[config.mk]
export PLATFORM = asap7
export DESIGN_NAME = dbus_lsu
export DESIGN_NICKNAME = d
export VERILOG_FILES = /design/src/rtl/dbus_lsu.sv
export SDC_FILE = /design/constraint.sdc
export NUM_CORES = 1
export LEC_CHECK = 0
export BUFFER_PORTS_ARGS = -buffer_cell BUFx3_ASAP7_75t_R
export CORE_AREA = 1 1 16.6 16.8
export CORNER = WC
export CTS_CLUSTER_DIAMETER = 5
export DETAILED_ROUTE_END_ITERATION = 8
export DIE_AREA = 0 0 17.6 17.8
export GPL_TIMING_DRIVEN = 0
export PLACE_DENSITY = 0.68
export SYNTH_ARGS = -nofsm -noshare
export SYNTH_HDL_FRONTEND = slang
export SYNTH_SLANG_ARGS = --single-unit
[constraint.sdc]
# times in ps, capacitances in fF
create_clock -name clk_i -period 410 [get_ports clk_i]
set_input_delay 0 -clock clk_i [delete_from_list [all_inputs] [get_ports clk_i]]
set_output_delay 0 -clock clk_i [all_outputs]
set_load 2 [all_outputs]
[src/rtl/dbus_lsu.sv]
// dbus_lsu: single-outstanding RV32 load/store/LR/SC adapter feeding the shared data-bus arbiter.
// Defining DBUS_LSU_ATOMIC_EN enables the LR/SC qualifiers and SC result return.
`timescale 1ns/1ps
module dbus_lsu (
    input  logic        clk_i,
    input  logic        rst_ni,
    input  logic        req_valid_i,
    output logic        req_ready_o,
    input  logic        req_we_i,
    input  logic [2:0]  req_funct3_i,
    input  logic [31:0] req_addr_i,
    input  logic [31:0] req_wdata_i,
    input  logic        req_lr_i,
    input  logic        req_sc_i,
    output logic        resp_valid_o,
    output logic [31:0] resp_rdata_o,
    output logic        resp_err_o,
    output logic        dbus_re_o,
    output logic        dbus_we_o,
    output logic [31:0] dbus_addr_o,
    output logic [31:0] dbus_wdata_o,
    output logic [3:0]  dbus_wstrb_o,
    output logic        dbus_is_lr_o,
    output logic        dbus_is_sc_o,
    input  logic [31:0] dbus_rdata_i,
    input  logic        dbus_stall_i
);
    typedef enum logic [2:0] {IDLE, ISSUE, ACK, BUSY, RESP} state_t;

    // Request handshake: a request transfers on a cycle where req_valid_i && req_ready_o.
    state_t      state;
    logic        we_q;
    logic        sc_q;
    logic [2:0]  funct3_q;
    logic [1:0]  offset_q;
    logic        lr_req;
    logic        sc_req;
    logic        illegal;
    logic [3:0]  strb;
    logic [31:0] wdata_aligned;
    logic [31:0] rdata_shifted;
    logic [31:0] load_data;

`ifdef DBUS_LSU_ATOMIC_EN
    assign lr_req = req_lr_i;
    assign sc_req = req_sc_i;
`else
    logic unused_atomic;
    assign lr_req        = 1'b0;
    assign sc_req        = 1'b0;
    assign unused_atomic = req_lr_i ^ req_sc_i;
`endif

    // The bus is not reset with us, so a stale stall must also hold off new requests.
    assign req_ready_o = (state == IDLE) && !dbus_stall_i;

    always_comb begin
        illegal = 1'b0;
        if (req_addr_i == 32'd0)
            illegal = 1'b1;
        if (req_funct3_i == 3'b011 || req_funct3_i[2:1] == 2'b11)
            illegal = 1'b1;
        if (req_we_i && req_funct3_i[2])
            illegal = 1'b1;
        if (req_funct3_i[1:0] == 2'b01 && req_addr_i[0])
            illegal = 1'b1;
        if (req_funct3_i[1:0] == 2'b10 && req_addr_i[1:0] != 2'b00)
            illegal = 1'b1;
        if ((lr_req || sc_req) && req_funct3_i != 3'b010)
            illegal = 1'b1;
        if ((lr_req && req_we_i) || (sc_req && !req_we_i))
            illegal = 1'b1;
    end

    always_comb begin
        strb = 4'b1111;
        case (req_funct3_i[1:0])
            2'b00:   strb = 4'b0001 << req_addr_i[1:0];
            2'b01:   strb = 4'b0011 << req_addr_i[1:0];
            default: strb = 4'b1111;
        endcase
    end

    assign wdata_aligned = req_wdata_i << {req_addr_i[1:0], 3'b000};
    assign rdata_shifted = dbus_rdata_i >> {offset_q, 3'b000};

    always_comb begin
        load_data = rdata_shifted;
        case (funct3_q)
            3'b000:  load_data = {{24{rdata_shifted[7]}}, rdata_shifted[7:0]};
            3'b001:  load_data = {{16{rdata_shifted[15]}}, rdata_shifted[15:0]};
            3'b100:  load_data = {24'd0, rdata_shifted[7:0]};
            3'b101:  load_data = {16'd0, rdata_shifted[15:0]};
            default: load_data = rdata_shifted;
        endcase
    end

    always_ff @(posedge clk_i or negedge rst_ni) begin
        if (!rst_ni) begin
            state        <= IDLE;
            we_q         <= 1'b0;
            sc_q         <= 1'b0;
            funct3_q     <= 3'b000;
            offset_q     <= 2'b00;
            resp_valid_o <= 1'b0;
            resp_rdata_o <= 32'd0;
            resp_err_o   <= 1'b0;
            dbus_re_o    <= 1'b0;
            dbus_we_o    <= 1'b0;
            dbus_addr_o  <= 32'd0;
            dbus_wdata_o <= 32'd0;
            dbus_wstrb_o <= 4'b0000;
            dbus_is_lr_o <= 1'b0;
            dbus_is_sc_o <= 1'b0;
        end else begin
            case (state)
                IDLE: begin
                    if (req_valid_i && req_ready_o) begin
                        we_q     <= req_we_i;
                        sc_q     <= sc_req;
                        funct3_q <= req_funct3_i;
                        offset_q <= req_addr_i[1:0];
                        if (illegal) begin
                            resp_valid_o <= 1'b1;
                            resp_err_o   <= 1'b1;
                            resp_rdata_o <= 32'd0;
                            state        <= RESP;
                        end else begin
                            dbus_re_o    <= !req_we_i;
                            dbus_we_o    <= req_we_i;
                            dbus_addr_o  <= req_addr_i;
                            dbus_wdata_o <= req_we_i ? wdata_aligned : 32'd0;
                            dbus_wstrb_o <= req_we_i ? strb : 4'b0000;
                            dbus_is_lr_o <= lr_req;
                            dbus_is_sc_o <= sc_req;
                            state        <= ISSUE;
                        end
                    end
                end
                ISSUE: begin
                    dbus_re_o    <= 1'b0;
                    dbus_we_o    <= 1'b0;
                    dbus_addr_o  <= 32'd0;
                    dbus_wdata_o <= 32'd0;
                    dbus_wstrb_o <= 4'b0000;
                    dbus_is_lr_o <= 1'b0;
                    dbus_is_sc_o <= 1'b0;
                    state        <= ACK;
                end
                // The bus only raises stall in reaction to the pulse, so skip one cycle before looking.
                ACK: state <= BUSY;
                BUSY: begin
                    if (!dbus_stall_i) begin
                        resp_valid_o <= 1'b1;
                        resp_err_o   <= 1'b0;
                        if (we_q)
                            resp_rdata_o <= sc_q ? {31'd0, dbus_rdata_i[0]} : 32'd0;
                        else
                            resp_rdata_o <= load_data;
                        state <= RESP;
                    end
                end
                RESP: begin
                    resp_valid_o <= 1'b0;
                    resp_err_o   <= 1'b0;
                    resp_rdata_o <= 32'd0;
                    state        <= IDLE;
                end
                default: state <= IDLE;
            endcase
        end
    end
endmodule

==> impl_metrics.prom, run 1 <==
# TYPE chip_impl_metric gauge
chip_impl_metric{name="post_synth.cell_area_avg",unit="um^2"} 0.129
chip_impl_info{name="path_cells",value="BUFx3 -> AND3x1 -> OA22x2 -> OA21x2 -> BUFx6f -> AND3x1 -> AO21x1"} 1
chip_impl_info{name="outcome",value="complete, but fails checks"} 1
chip_impl_metric{name="power_density",unit="mW/mm^2"} 11400
chip_impl_metric{name="via_per_inst",unit=""} 6.42
chip_impl_metric{name="power_leakage",unit="uW"} 1.83
chip_impl_metric{name="max_stage_delay",unit="ps"} 115
chip_impl_metric{name="finalCriticalPeriod",unit="ps"} 456
chip_impl_metric{name="vias",unit=""} 9614
chip_impl_metric{name="yosys_register_bits",unit=""} 113
chip_impl_metric{name="cts-root-to-sink-buffers",unit=""} 2
chip_impl_metric{name="design_power_total",unit="uW"} 1740
chip_impl_metric{name="holdWs",unit="ps"} 3.78
chip_impl_metric{name="final.period_utilization",unit=""} 1.11
chip_impl_metric{name="drt_drc_violations_left",unit=""} 0
chip_impl_info{name="netlist_top_cells_count",value="AO21x1_ASAP7_75t_R (128), INVx1_ASAP7_75t_R (126), DFFASRHQNx1_ASAP7_75t_R (113)"} 1
chip_impl_metric{name="initial_core_util",unit=""} 0.392
chip_impl_metric{name="placedCellCount",unit=""} 1181
chip_impl_info{name="synth.largest_area_cell",value="DFFASRHQNx1_ASAP7_75t_R"} 1
chip_impl_metric{name="grt.overflow.total",unit=""} 0
chip_impl_metric{name="worstPathArrival",unit="ps"} 546
chip_impl_metric{name="num_io_pins",unit=""} 213
chip_impl_info{name="hold_start",value="dbus_stall_i"} 1
chip_impl_metric{name="max-vdd-ir-drop",unit="uV"} 5190
chip_impl_metric{name="dieArea",unit="um^2"} 313
chip_impl_info{name="violations",value="setup timing"} 1
chip_impl_info{name="cts_tree",value="built"} 1
chip_impl_info{name="yosys-top-cells-area",value="DFFASRHQNx1_ASAP7_75t_R (45%), AO21x1_ASAP7_75t_R (12%), AND2x2_ASAP7_75t_R (7.4%), AND3x1_ASAP7_75t_R (6.5%), INVx1_ASAP7_75t_R (5.8%)"} 1
chip_impl_metric{name="syn-instance-count",unit=""} 741
chip_impl_metric{name="fp.coreArea",unit="um^2"} 244
chip_impl_metric{name="vias_in_the_first_global_route",unit=""} 9222
chip_impl_metric{name="synth_warnings",unit=""} 1
chip_impl_metric{name="nets",unit=""} 1474
chip_impl_metric{name="rows",unit=""} 58
chip_impl_metric{name="final-max-slew-violation-count",unit=""} 0
chip_impl_metric{name="seq_area_frac_synth",unit=""} 0.449
chip_impl_metric{name="cts_max_level",unit=""} 4
chip_impl_info{name="synth.most_common_cell",value="AO21x1_ASAP7_75t_R"} 1
chip_impl_metric{name="worstPathRequired",unit="ps"} 500
chip_impl_metric{name="fmax",unit="MHz"} 2190
chip_impl_info{name="crit_path_top_delay_cell",value="DFFASRHQNx1_ASAP7_75t_R"} 1
chip_impl_metric{name="worst_skew_pair.late_latency",unit="ps"} 123
chip_impl_info{name="worst_path_most_repeated_cell",value="AND3x1_ASAP7_75t_R"} 1
chip_impl_metric{name="maxCapViolCount",unit=""} 0
chip_impl_metric{name="drive_gt1_frac",unit=""} 0.526
chip_impl_metric{name="area_growth",unit="%"} 59.6
chip_impl_metric{name="finish.utilization",unit=""} 0.625
chip_impl_info{name="holdCritPathClass",value="in2reg"} 1
chip_impl_metric{name="route.detailed.wl_per_inst",unit="um"} 2.07
chip_impl_metric{name="synthesis.area",unit="um^2"} 95.4
chip_impl_metric{name="place.gp.congestion",unit=""} 0.570
chip_impl_metric{name="synth-async-reset-ratio",unit=""} 1.00
chip_impl_metric{name="worst_slew_pin_slew",unit="ps"} 184
chip_impl_info{name="rsz0062_at_grt",value="true"} 1
chip_impl_metric{name="dieHeight",unit="um"} 17.8
chip_impl_info{name="ys_dominant_reg_cell",value="DFFASRHQNx1_ASAP7_75t_R"} 1
chip_impl_info{name="cp_capture_type",value="flip-flop"} 1
chip_impl_metric{name="clock_sink_count",unit=""} 113
chip_impl_metric{name="drt_first_iter_violations",unit=""} 171
chip_impl_metric{name="routed_wirelength",unit="mm"} 3.10
chip_impl_metric{name="post_layout_nonfiller_instances",unit=""} 1497
chip_impl_metric{name="grt_max_degree",unit=""} 33
chip_impl_metric{name="timing.clock.skew",unit="ps"} 9.10
chip_impl_metric{name="clk_pin_slew_worst_paths",unit="ps"} 22
chip_impl_metric{name="timing.reg2reg.setup_slack",unit="ps"} -46
chip_impl_info{name="cp-startpoint",value="state[2]$_DFFE_PN0P_"} 1
chip_impl_metric{name="ant_nets",unit=""} 0
chip_impl_metric{name="grt.total_usage",unit=""} 0.120
chip_impl_info{name="crit-reg2reg-launch",value="state[2]$_DFFE_PN0P_"} 1
chip_impl_metric{name="relSlewSlack",unit=""} 0.425
chip_impl_info{name="clock-root-buffer",value="BUFx4_ASAP7_75t_R"} 1
chip_impl_metric{name="insertedDiodeCount",unit=""} 0
chip_impl_metric{name="portBuffers",unit=""} 208
chip_impl_metric{name="final_setup_tns",unit="ps"} -3915
chip_impl_metric{name="detail_route.first_pass.iterations",unit=""} 4
chip_impl_metric{name="tritoncts.num_buffers",unit=""} 17
chip_impl_metric{name="setup_violators_final",unit=""} 105
chip_impl_metric{name="dp_hpwl",unit="mm"} 2.00
chip_impl_metric{name="synthDistinctLibCells",unit=""} 30
chip_impl_metric{name="final_hold_viol_count",unit=""} 0
chip_impl_info{name="crit_path_start_kind",value="flip-flop"} 1
chip_impl_metric{name="horizontal_extent_of_the_die",unit="um"} 17.6
chip_impl_info{name="worst-setup-path-type",value="reg2reg"} 1
chip_impl_metric{name="synth_top_area_frac",unit=""} 0.449
chip_impl_metric{name="grt_pass1_wl",unit="mm"} 4.73
chip_impl_metric{name="worst-path-max-fanout",unit=""} 10
chip_impl_metric{name="final_critical_path_setup_slack",unit="ps"} -46.3
==> worst paths after layout <==
check / end / cells after the start
max: dbus_wdata_o[8]$_DFFE_PN0P_ / 7
min: resp_err_o$_DFFE_PN0P_ / 6
max reg2reg: dbus_wdata_o[8]$_DFFE_PN0P_ / 7
min reg2reg: resp_rdata_o[3]$_DFFE_PN0P_ / 1
max in group asynchronous: dbus_addr_o[7]$_DFFE_PN0P_ / 8
min in group asynchronous: resp_rdata_o[25]$_DFFE_PN0P_ / 5
==> state kept, by name, summed over array words and instances (netlist names), 2 cells and up <==
name	count
dbus_addr_o	32
dbus_wdata_o	32
resp_rdata_o	32
dbus_wstrb_o	4
funct3_q	3
state	3
offset_q	2
==> cell families after synthesis <==
kind of cell / after synthesis / share of synthesized area
buf+inv: 176 / 0.0980
simple gates: 239 / 0.224
other cells: 2 / 0.000917
compound gates: 211 / 0.228
flops: 113 / 0.449
==> cell type report <==
type	instances	area, um^2
fillers	1212	91.3
clock buffers	20	3.98
inverters	127	5.69
clock inverters	12	1.39
plain buffers	49	5.03
multi-input cells	451	44.0
well taps	116	3.38
flip-flops and latches	113	42.8
repair buffers	494	40.9
tie cells	115	5.03
==> repair_timing <==
action                                 CTS  global route
gates cloned                             4             3
endpoints found under the hold margin  175             0
pin swaps                               14            26
resized for setup                       56            13
setup endpoints to repair              104           106
hold buffers                           250             0
setup buffers                           27             1
==> worst max-delay path: cells and delay by family (launching register included) <==
| family | cells | cell delay [ps] |
|---|---|---|
| AO/OA/AOI/OAI | 3 | 130 |
| AND/OR/NAND/NOR | 2 | 85 |
| flip-flops | 1 | 115 |
| buffers and inverters | 2 | 91 |
==> routing by layer <==
layer / vias up / track usage / routed length, um
M4: 168 / 0.0522 / 429
M2: 5048 / 0.251 / 988
M5: 0 / 0.0390 / 147
M7: - / 0 / 0
M3: 809 / 0.245 / 1540
M6: 0 / 0 / 0
M1: 3589 / - / -
==> cell usage in the layout (no fill, tap or decap), drive strengths merged <==
cell type and instances:
NAND2 42, AND5 1, OA211 18, AO21 129, OA31 8, AO221 1
AOI21 2, AOI221 1, INV 138, NOR2 15, AO22 16, AND4 4
OR2 1, AO32 1, BUF 563, TIELO 2, OR4 16, OA21 24
DFFASRHQN 113, AND3 71, CKINVDC 1, AND2 81, OR5 5, OA22 1
TIEHI 113, OR3 3, OAI21 11
==> through the flow <==
step / setup slack [ps] / instance area, um^2
finish: -46.3 / 152
floorplan: -31.0 / 101
detailed placement: -85.0 / 123
global placement: -82.5 / 122
CTS: -39.9 / 152
global route: -50.6 / 152
==> power breakdown <==
| group | switching [uW] | internal, uW |
|---|---|---|
| logic | 475 | 525 |
| registers | 50.6 | 393 |
| clock network | 125 | 172 |
| total | 651 | 1090 |
Power figures use the tool's default switching activity.
==> inputs of run 2 (changes only) <==
==> constraint.sdc (replaced) <==
# times in ps, capacitances in fF
create_clock -name clk_i -period 410 [get_ports clk_i]
set_input_delay 41 -clock clk_i [delete_from_list [all_inputs] [get_ports clk_i]]
set_output_delay 41 -clock clk_i [all_outputs]
set_load 2 [all_outputs]
==> run 2 against run 1 <==
- the flow still finishes with violations (setup timing)
- clock power barely moved
- non-clock buffer count shrank 129
- count of clock-buffer cells in the layout grew 1
- total power fell by 0.65%
- cell area decreased by 5.4%
- first-iteration DRC count is 11% higher
- maximum frequency grew 0.47%
- utilization is 3.4 points lower
- critical endpoint is now resp_rdata_o[21]$_DFFE_PN0P_
- largest power group unchanged
==> impl_metrics.prom, run 2 (synthesis results as in run 1) <==
# TYPE chip_impl_metric gauge
chip_impl_metric{name="max_stage_delay",unit="ps"} 94
chip_impl_metric{name="finish.utilization",unit=""} 0.591
chip_impl_info{name="layout_commonest_cell",value="BUFx3_ASAP7_75t_R"} 1
chip_impl_info{name="worst_path_most_repeated_cell",value="OA21x2_ASAP7_75t_R"} 1
chip_impl_metric{name="route.detailed.wl_per_inst",unit="um"} 2.03
chip_impl_metric{name="dieArea",unit="um^2"} 313
chip_impl_info{name="clock-root-buffer",value="BUFx4_ASAP7_75t_R"} 1
chip_impl_metric{name="detail_route.first_pass.iterations",unit=""} 3
chip_impl_metric{name="portBuffers",unit=""} 208
chip_impl_info{name="crit_path_top_delay_cell",value="DFFASRHQNx1_ASAP7_75t_R"} 1
chip_impl_metric{name="vias",unit=""} 8696
chip_impl_metric{name="cts_max_level",unit=""} 4
chip_impl_metric{name="grt.total_usage",unit=""} 0.107
chip_impl_metric{name="area_growth",unit="%"} 51.0
chip_impl_metric{name="setup_violators_final",unit=""} 104
chip_impl_metric{name="num_io_pins",unit=""} 213
chip_impl_metric{name="drive_gt1_frac",unit=""} 0.481
chip_impl_metric{name="max-vdd-ir-drop",unit="uV"} 5100
chip_impl_metric{name="via_per_inst",unit=""} 6.36
chip_impl_info{name="crit_path_start_kind",value="flip-flop"} 1
chip_impl_metric{name="worst_skew_pair.late_latency",unit="ps"} 122
chip_impl_metric{name="grt.overflow.total",unit=""} 0
chip_impl_metric{name="dp_hpwl",unit="mm"} 2.01
chip_impl_info{name="path_cells",value="BUFx3 -> OR4x1 -> OA21x2 -> AO21x2 -> BUFx6f -> BUFx12f -> NAND2x2 -> OA21x2"} 1
chip_impl_metric{name="finalCriticalPeriod",unit="ps"} 454
chip_impl_metric{name="final.period_utilization",unit=""} 1.11
chip_impl_metric{name="insertedDiodeCount",unit=""} 0
chip_impl_info{name="hold_start",value="dbus_rdata_i[6]"} 1
chip_impl_metric{name="horizontal_extent_of_the_die",unit="um"} 17.6
chip_impl_metric{name="grt_max_degree",unit=""} 45
chip_impl_info{name="cp-startpoint",value="state[0]$_DFFE_PN0P_"} 1
chip_impl_metric{name="worst_slew_pin_slew",unit="ps"} 198
chip_impl_info{name="violations",value="setup timing"} 1
chip_impl_metric{name="drt_drc_violations_left",unit=""} 0
chip_impl_metric{name="placedInstanceArea",unit="um^2"} 123
chip_impl_metric{name="drt_first_iter_violations",unit=""} 189
chip_impl_metric{name="fp.coreArea",unit="um^2"} 244
chip_impl_metric{name="worst-path-max-fanout",unit=""} 7
chip_impl_metric{name="final_critical_path_setup_slack",unit="ps"} -44.1
chip_impl_metric{name="final_setup_tns",unit="ps"} -3681
chip_impl_metric{name="dieHeight",unit="um"} 17.8
chip_impl_metric{name="final-max-slew-violation-count",unit=""} 0
chip_impl_metric{name="finalInstanceArea",unit="um^2"} 144
chip_impl_metric{name="clock_sink_count",unit=""} 113
chip_impl_metric{name="tritoncts.num_buffers",unit=""} 17
chip_impl_info{name="cp_capture_type",value="flip-flop"} 1
chip_impl_info{name="final_cell_mix",value="BUFx3_ASAP7_75t_R (215), BUFx2_ASAP7_75t_R (165), AO21x1_ASAP7_75t_R (128)"} 1
chip_impl_metric{name="place.gp.congestion",unit=""} 0.586
chip_impl_metric{name="cts-root-to-sink-buffers",unit=""} 2
chip_impl_metric{name="routed_wirelength",unit="mm"} 2.78
chip_impl_metric{name="power_density",unit="mW/mm^2"} 12000
chip_impl_metric{name="relSlewSlack",unit=""} 0.382
chip_impl_metric{name="rows",unit=""} 58
chip_impl_metric{name="clk_pin_slew_worst_paths",unit="ps"} 23
chip_impl_info{name="cts_tree",value="built"} 1
chip_impl_metric{name="maxCapViolCount",unit=""} 0
chip_impl_metric{name="fmax",unit="MHz"} 2200
chip_impl_metric{name="ant_nets",unit=""} 0
chip_impl_metric{name="initial_core_util",unit=""} 0.392
chip_impl_metric{name="power_leakage",unit="uW"} 1.74
chip_impl_metric{name="holdWs",unit="ps"} 5.48
chip_impl_metric{name="worstPathRequired",unit="ps"} 498
chip_impl_info{name="outcome",value="complete, but fails checks"} 1
chip_impl_info{name="crit-reg2reg-launch",value="state[0]$_DFFE_PN0P_"} 1
chip_impl_info{name="rsz0062_at_grt",value="true"} 1
chip_impl_metric{name="vias_in_the_first_global_route",unit=""} 8231
chip_impl_metric{name="final_hold_viol_count",unit=""} 0
chip_impl_info{name="layout_top_registers",value="dbus_addr_o: 32 flops, dbus_wdata_o: 32 flops, resp_rdata_o: 32 flops"} 1
chip_impl_metric{name="nets",unit=""} 1344
chip_impl_metric{name="grt_pass1_wl",unit="mm"} 4.25
chip_impl_metric{name="timing.clock.skew",unit="ps"} 7.83
chip_impl_info{name="worst-setup-path-type",value="reg2reg"} 1
chip_impl_metric{name="design_power_total",unit="uW"} 1730
chip_impl_info{name="holdCritPathClass",value="in2reg"} 1
chip_impl_metric{name="worstPathArrival",unit="ps"} 542
## run 2: cell count changes in the layout (fill, tap and decap cells not counted), sizes merged
cell	before	now
OA21	24	23
INV	138	135
CKINVDC	1	3
BUF	563	435
## run 2: layout make-up
cell class	instances	area, um^2
inverters	127	5.67
clock buffers	21	3.99
well taps	116	3.38
tie cells	115	5.03
repair buffers	365	31.8
clock inverters	11	1.76
fillers	1297	99.5
multi-input cells	450	44.3
plain buffers	49	5.25
flip-flops and latches	113	42.8
## run 2: through the flow
step	cells	setup slack, ps
2_1_floorplan	854	-28.0
3_3_place_gp	1178	-95.2
3_5_place_dp	1180	-96.6
4_1_cts	1360	-37.1
5_1_grt	1367	-54.6
6_report	1367	-44.1
## run 2: timing repair
item,CTS,global route
endpoints found under the setup margin,105,105
cloned,3,1
pin swaps,5,7
gates resized for setup,58,16
setup buffers,25,4
hold buffers,120,2
endpoints found under the hold margin,106,2
## run 2: where the power goes
| part | total (uW) | switching, uW | internal (uW) |
|---|---|---|---|
| clock | 295 | 124 | 171 |
| combinational | 991 | 465 | 524 |
| sequential | 446 | 52.3 | 393 |
| total | 1730 | 642 | 1090 |
## run 2: worst paths after layout
path	cells after the start	slack, ps	endpoint
min in group asynchronous	5	15	resp_rdata_o[20]$_DFFE_PN0P_
worst max-delay path	8	-44	resp_rdata_o[21]$_DFFE_PN0P_
worst min register to register	1	83	resp_rdata_o[5]$_DFFE_PN0P_
worst min-delay path	5	5	resp_rdata_o[6]$_DFFE_PN0P_
max in group asynchronous	6	293	dbus_wdata_o[8]$_DFFE_PN0P_
worst max register to register	8	-44	resp_rdata_o[21]$_DFFE_PN0P_
## run 2: critical path: cells and delay by family (launching register included)
kind / cells / cell delay, ps
AOI/OAI and AO/OA: 3 / 127
buffers and inverters: 3 / 120
DFF: 1 / 94
and+or+nand+nor: 2 / 76
## run 2: layer usage
| layer | routed length (um) | vias up | share of wire | GRT usage |
|---|---|---|---|---|
| M1 | - | 3327 | - | - |
| M2 | 968 | 4596 | 0.35 | 0.235 |
| M3 | 1360 | 643 | 0.49 | 0.219 |
| M4 | 354 | 130 | 0.13 | 0.0416 |
| M5 | 101 | 0 | 0.036 | 0.0307 |
| M6 | 0 | 0 | 0 | 0 |
| M7 | 0 | - | 0 | 0 |
==> inputs of run 3 (changes only) <==
--- a/constraint.sdc
+++ b/constraint.sdc
@@ -4,2 +4,2 @@
 set_output_delay 41 -clock clk_i [all_outputs]
-set_load 2 [all_outputs]
+set_load 0.5 [all_outputs]
==> run 3 against run 2 <==
- the flow still finishes with violations (setup timing)
- utilization up 0.48 points
- final cell count rose by 0.66%
- total power fell by 2.0%
- die area did not move
- global-route usage about the same
- worst setup slack gained 1.4 ps
- largest cell class unchanged
- largest power group unchanged
- highest routed layer unchanged
==> impl_metrics.prom, run 3 (synthesis results as in run 1) <==
# TYPE chip_impl_metric gauge
chip_impl_info{name="worst_r2r_endpoint",value="dbus_wdata_o[27]$_DFFE_PN0P_"} 1
chip_impl_metric{name="final.period_utilization",unit=""} 1.10
chip_impl_metric{name="worstPathArrival",unit="ps"} 540
chip_impl_metric{name="power_leakage",unit="uW"} 1.78
chip_impl_metric{name="power.share.sequential",unit=""} 0.262
chip_impl_metric{name="final_hold_viol_count",unit=""} 0
chip_impl_metric{name="drt_first_iter_violations",unit=""} 145
chip_impl_metric{name="dp_hpwl",unit="mm"} 2.01
chip_impl_info{name="final_cell_mix",value="BUFx3_ASAP7_75t_R (221), BUFx2_ASAP7_75t_R (160), AO21x1_ASAP7_75t_R (128)"} 1
chip_impl_metric{name="power_switching_share",unit=""} 0.348
chip_impl_metric{name="rows",unit=""} 58
chip_impl_metric{name="portBuffers",unit=""} 208
chip_impl_metric{name="worst-path-max-fanout",unit=""} 8
chip_impl_metric{name="cts_max_level",unit=""} 4
chip_impl_metric{name="via_per_inst",unit=""} 6.45
chip_impl_metric{name="insertedDiodeCount",unit=""} 0
chip_impl_metric{name="layout.area.seq",unit="um^2"} 42.8
chip_impl_info{name="layout_commonest_cell",value="BUFx3_ASAP7_75t_R"} 1
chip_impl_metric{name="n_fill_cell",unit=""} 1278
chip_impl_metric{name="final_critical_path_setup_slack",unit="ps"} -42.7
chip_impl_metric{name="dieArea",unit="um^2"} 313
chip_impl_metric{name="drt_drc_violations_left",unit=""} 0
chip_impl_metric{name="clk_pin_slew_worst_paths",unit="ps"} 23
chip_impl_metric{name="drive_gt1_frac",unit=""} 0.483
chip_impl_metric{name="internal_power",unit="uW"} 1100
chip_impl_metric{name="tritoncts.num_buffers",unit=""} 17
chip_impl_metric{name="fp.coreArea",unit="um^2"} 244
chip_impl_info{name="holdCritPathClass",value="in2reg"} 1
chip_impl_metric{name="area_growth",unit="%"} 52.2
chip_impl_metric{name="dieHeight",unit="um"} 17.8
chip_impl_info{name="layout_top_registers",value="dbus_addr_o: 32 flops, dbus_wdata_o: 32 flops, resp_rdata_o: 32 flops"} 1
chip_impl_info{name="path_cells",value="BUFx6f -> BUFx6f -> AND3x1 -> OA22x2 -> OA21x2 -> BUFx6f -> OA211x2 -> AO21x1"} 1
chip_impl_metric{name="vias_in_the_first_global_route",unit=""} 8331
chip_impl_metric{name="design_power_total",unit="uW"} 1700
chip_impl_metric{name="timing.reg2reg.setup_slack",unit="ps"} -43
chip_impl_metric{name="post_layout_nonfiller_instances",unit=""} 1376
chip_impl_metric{name="ant_nets",unit=""} 0
chip_impl_metric{name="grt.total_usage",unit=""} 0.108
chip_impl_metric{name="place.gp.congestion",unit=""} 0.588
chip_impl_metric{name="max-vdd-ir-drop",unit="uV"} 5300
chip_impl_metric{name="relSlewSlack",unit=""} 0.386
chip_impl_metric{name="placedCellCount",unit=""} 1180
chip_impl_metric{name="max_stage_delay",unit="ps"} 93
chip_impl_metric{name="maxCapViolCount",unit=""} 0
chip_impl_metric{name="fmax",unit="MHz"} 2210
chip_impl_info{name="cp-startpoint",value="state[1]$_DFFE_PN0P_"} 1
chip_impl_info{name="clock-root-buffer",value="BUFx4_ASAP7_75t_R"} 1
chip_impl_metric{name="routed_wirelength",unit="mm"} 2.82
chip_impl_info{name="violations",value="setup timing"} 1
chip_impl_metric{name="reg2reg_depth",unit=""} 8
chip_impl_metric{name="power_density",unit="mW/mm^2"} 11700
chip_impl_metric{name="combPwrFrac",unit=""} 0.566
chip_impl_metric{name="nets",unit=""} 1353
chip_impl_metric{name="finalInstanceArea",unit="um^2"} 145
chip_impl_metric{name="timing.clock.skew",unit="ps"} 7.06
chip_impl_metric{name="clock_sink_count",unit=""} 113
chip_impl_metric{name="num_io_pins",unit=""} 213
chip_impl_metric{name="initial_core_util",unit=""} 0.392
chip_impl_info{name="critical_path.endpoint",value="dbus_wdata_o[27]$_DFFE_PN0P_"} 1
chip_impl_info{name="cts_tree",value="built"} 1
chip_impl_metric{name="grt.overflow.total",unit=""} 0
chip_impl_metric{name="final-max-slew-violation-count",unit=""} 0
chip_impl_metric{name="setup_violators_final",unit=""} 105
chip_impl_metric{name="route.detailed.wl_per_inst",unit="um"} 2.05
chip_impl_info{name="worst-setup-path-type",value="reg2reg"} 1
chip_impl_info{name="rsz0062_at_grt",value="true"} 1
chip_impl_metric{name="worst_slew_pin_slew",unit="ps"} 196
chip_impl_metric{name="grt_max_degree",unit=""} 45
chip_impl_metric{name="finalCriticalPeriod",unit="ps"} 453
chip_impl_metric{name="power.clock.fraction",unit=""} 0.172
chip_impl_metric{name="worstPathRequired",unit="ps"} 497
chip_impl_info{name="worst_path_most_repeated_cell",value="BUFx6f_ASAP7_75t_R"} 1
chip_impl_metric{name="placedInstanceArea",unit="um^2"} 123
chip_impl_metric{name="vias",unit=""} 8880
chip_impl_info{name="crit-reg2reg-launch",value="state[1]$_DFFE_PN0P_"} 1
chip_impl_info{name="crit_path_top_delay_cell",value="DFFASRHQNx1_ASAP7_75t_R"} 1
chip_impl_metric{name="power.switching",unit="uW"} 591
chip_impl_info{name="cp_capture_type",value="flip-flop"} 1
chip_impl_info{name="outcome",value="complete, but fails checks"} 1
chip_impl_metric{name="multiInputGateArea",unit="um^2"} 44.8
chip_impl_info{name="crit_path_start_kind",value="flip-flop"} 1
chip_impl_metric{name="grt_pass1_wl",unit="mm"} 4.27
chip_impl_metric{name="detail_route.first_pass.iterations",unit=""} 3
chip_impl_metric{name="cts-root-to-sink-buffers",unit=""} 2
chip_impl_metric{name="horizontal_extent_of_the_die",unit="um"} 17.6
chip_impl_metric{name="worst_skew_pair.late_latency",unit="ps"} 121
run 3: what timing repair did:
item | 4_1_cts | 5_1_grt
setup buffers | 26 | 11
setup endpoints to repair | 105 | 104
hold endpoints to repair | 105 | 0
resized for setup | 62 | 41
hold buffers | 118 | 0
cloned | 8 | 2
pin swaps | 41 | 27
run 3: critical path: cells and delay by family, from the launching register on:
kind	cells	cell delay, ps
buf+inv	3	107
flops	1	93
simple gates	1	39
compound gates	4	176
run 3: per-layer routing:
metal / vias to the layer above / track usage / wire [um]
M5: 0 / 0.0303 / 104
M7: - / 0 / 0
M1: 3347 / - / -
M4: 131 / 0.0405 / 371
M2: 4754 / 0.236 / 960
M6: 0 / 0 / 0
M3: 648 / 0.220 / 1380
run 3: layout make-up:
cell class                 instances  share of cell area
buffer                            48              0.0354
sequential                       113               0.295
clock buffer                      20              0.0270
timing repair buffer             374               0.226
tie                              115              0.0346
clock inverter                    12              0.0110
inverter                         127              0.0392
tap                              116              0.0233
multi-input combinational        451               0.308
run 3: through the flow:
| step | setup TNS (ps) | worst slack [ps] | utilization | hold WS [ps] |
|---|---|---|---|---|
| finish | -3360 | -42.7 | 0.596 | 4.35 |
| global route | -4250 | -51.5 | 0.596 | 0.675 |
| floorplan | -2110 | -28.0 | - | 12.8 |
| CTS | -2947 | -39.9 | 0.584 | 1.39 |
| global placement | -7142 | -96.0 | 0.503 | 78.2 |
| detailed placement | -7141 | -95.8 | 0.506 | 60.7 |
run 3: worst min-delay path by stage:
stage / start / slack (ps) / depth (start not counted) / end
3_3_place_gp: req_funct3_i[2] / 78 / 2 / funct3_q[2]$_DFFE_PN0P_
6_report: req_we_i / 4 / 5 / dbus_re_o$_DFFE_PN0P_
3_5_place_dp: rst_ni / 61 / 1 / resp_rdata_o[17]$_DFFE_PN0P_
2_1_floorplan: rst_ni / 13 / 0 / dbus_addr_o[0]$_DFFE_PN0P_
4_1_cts: req_we_i / 1 / 5 / dbus_re_o$_DFFE_PN0P_
5_1_grt: req_valid_i / 0.7 / 4 / state[0]$_DFFE_PN0P_
run 3: power groups by stage:
stage | registers (uW) | logic (uW) | clock network [uW]
after global routing | 450 | 1000 | 304
after detailed placement | 453 | 784 | 0
after global placement | 452 | 778 | 0
after floorplan | 445 | 534 | 0
final | 444 | 960 | 292
after CTS | 442 | 906 | 294
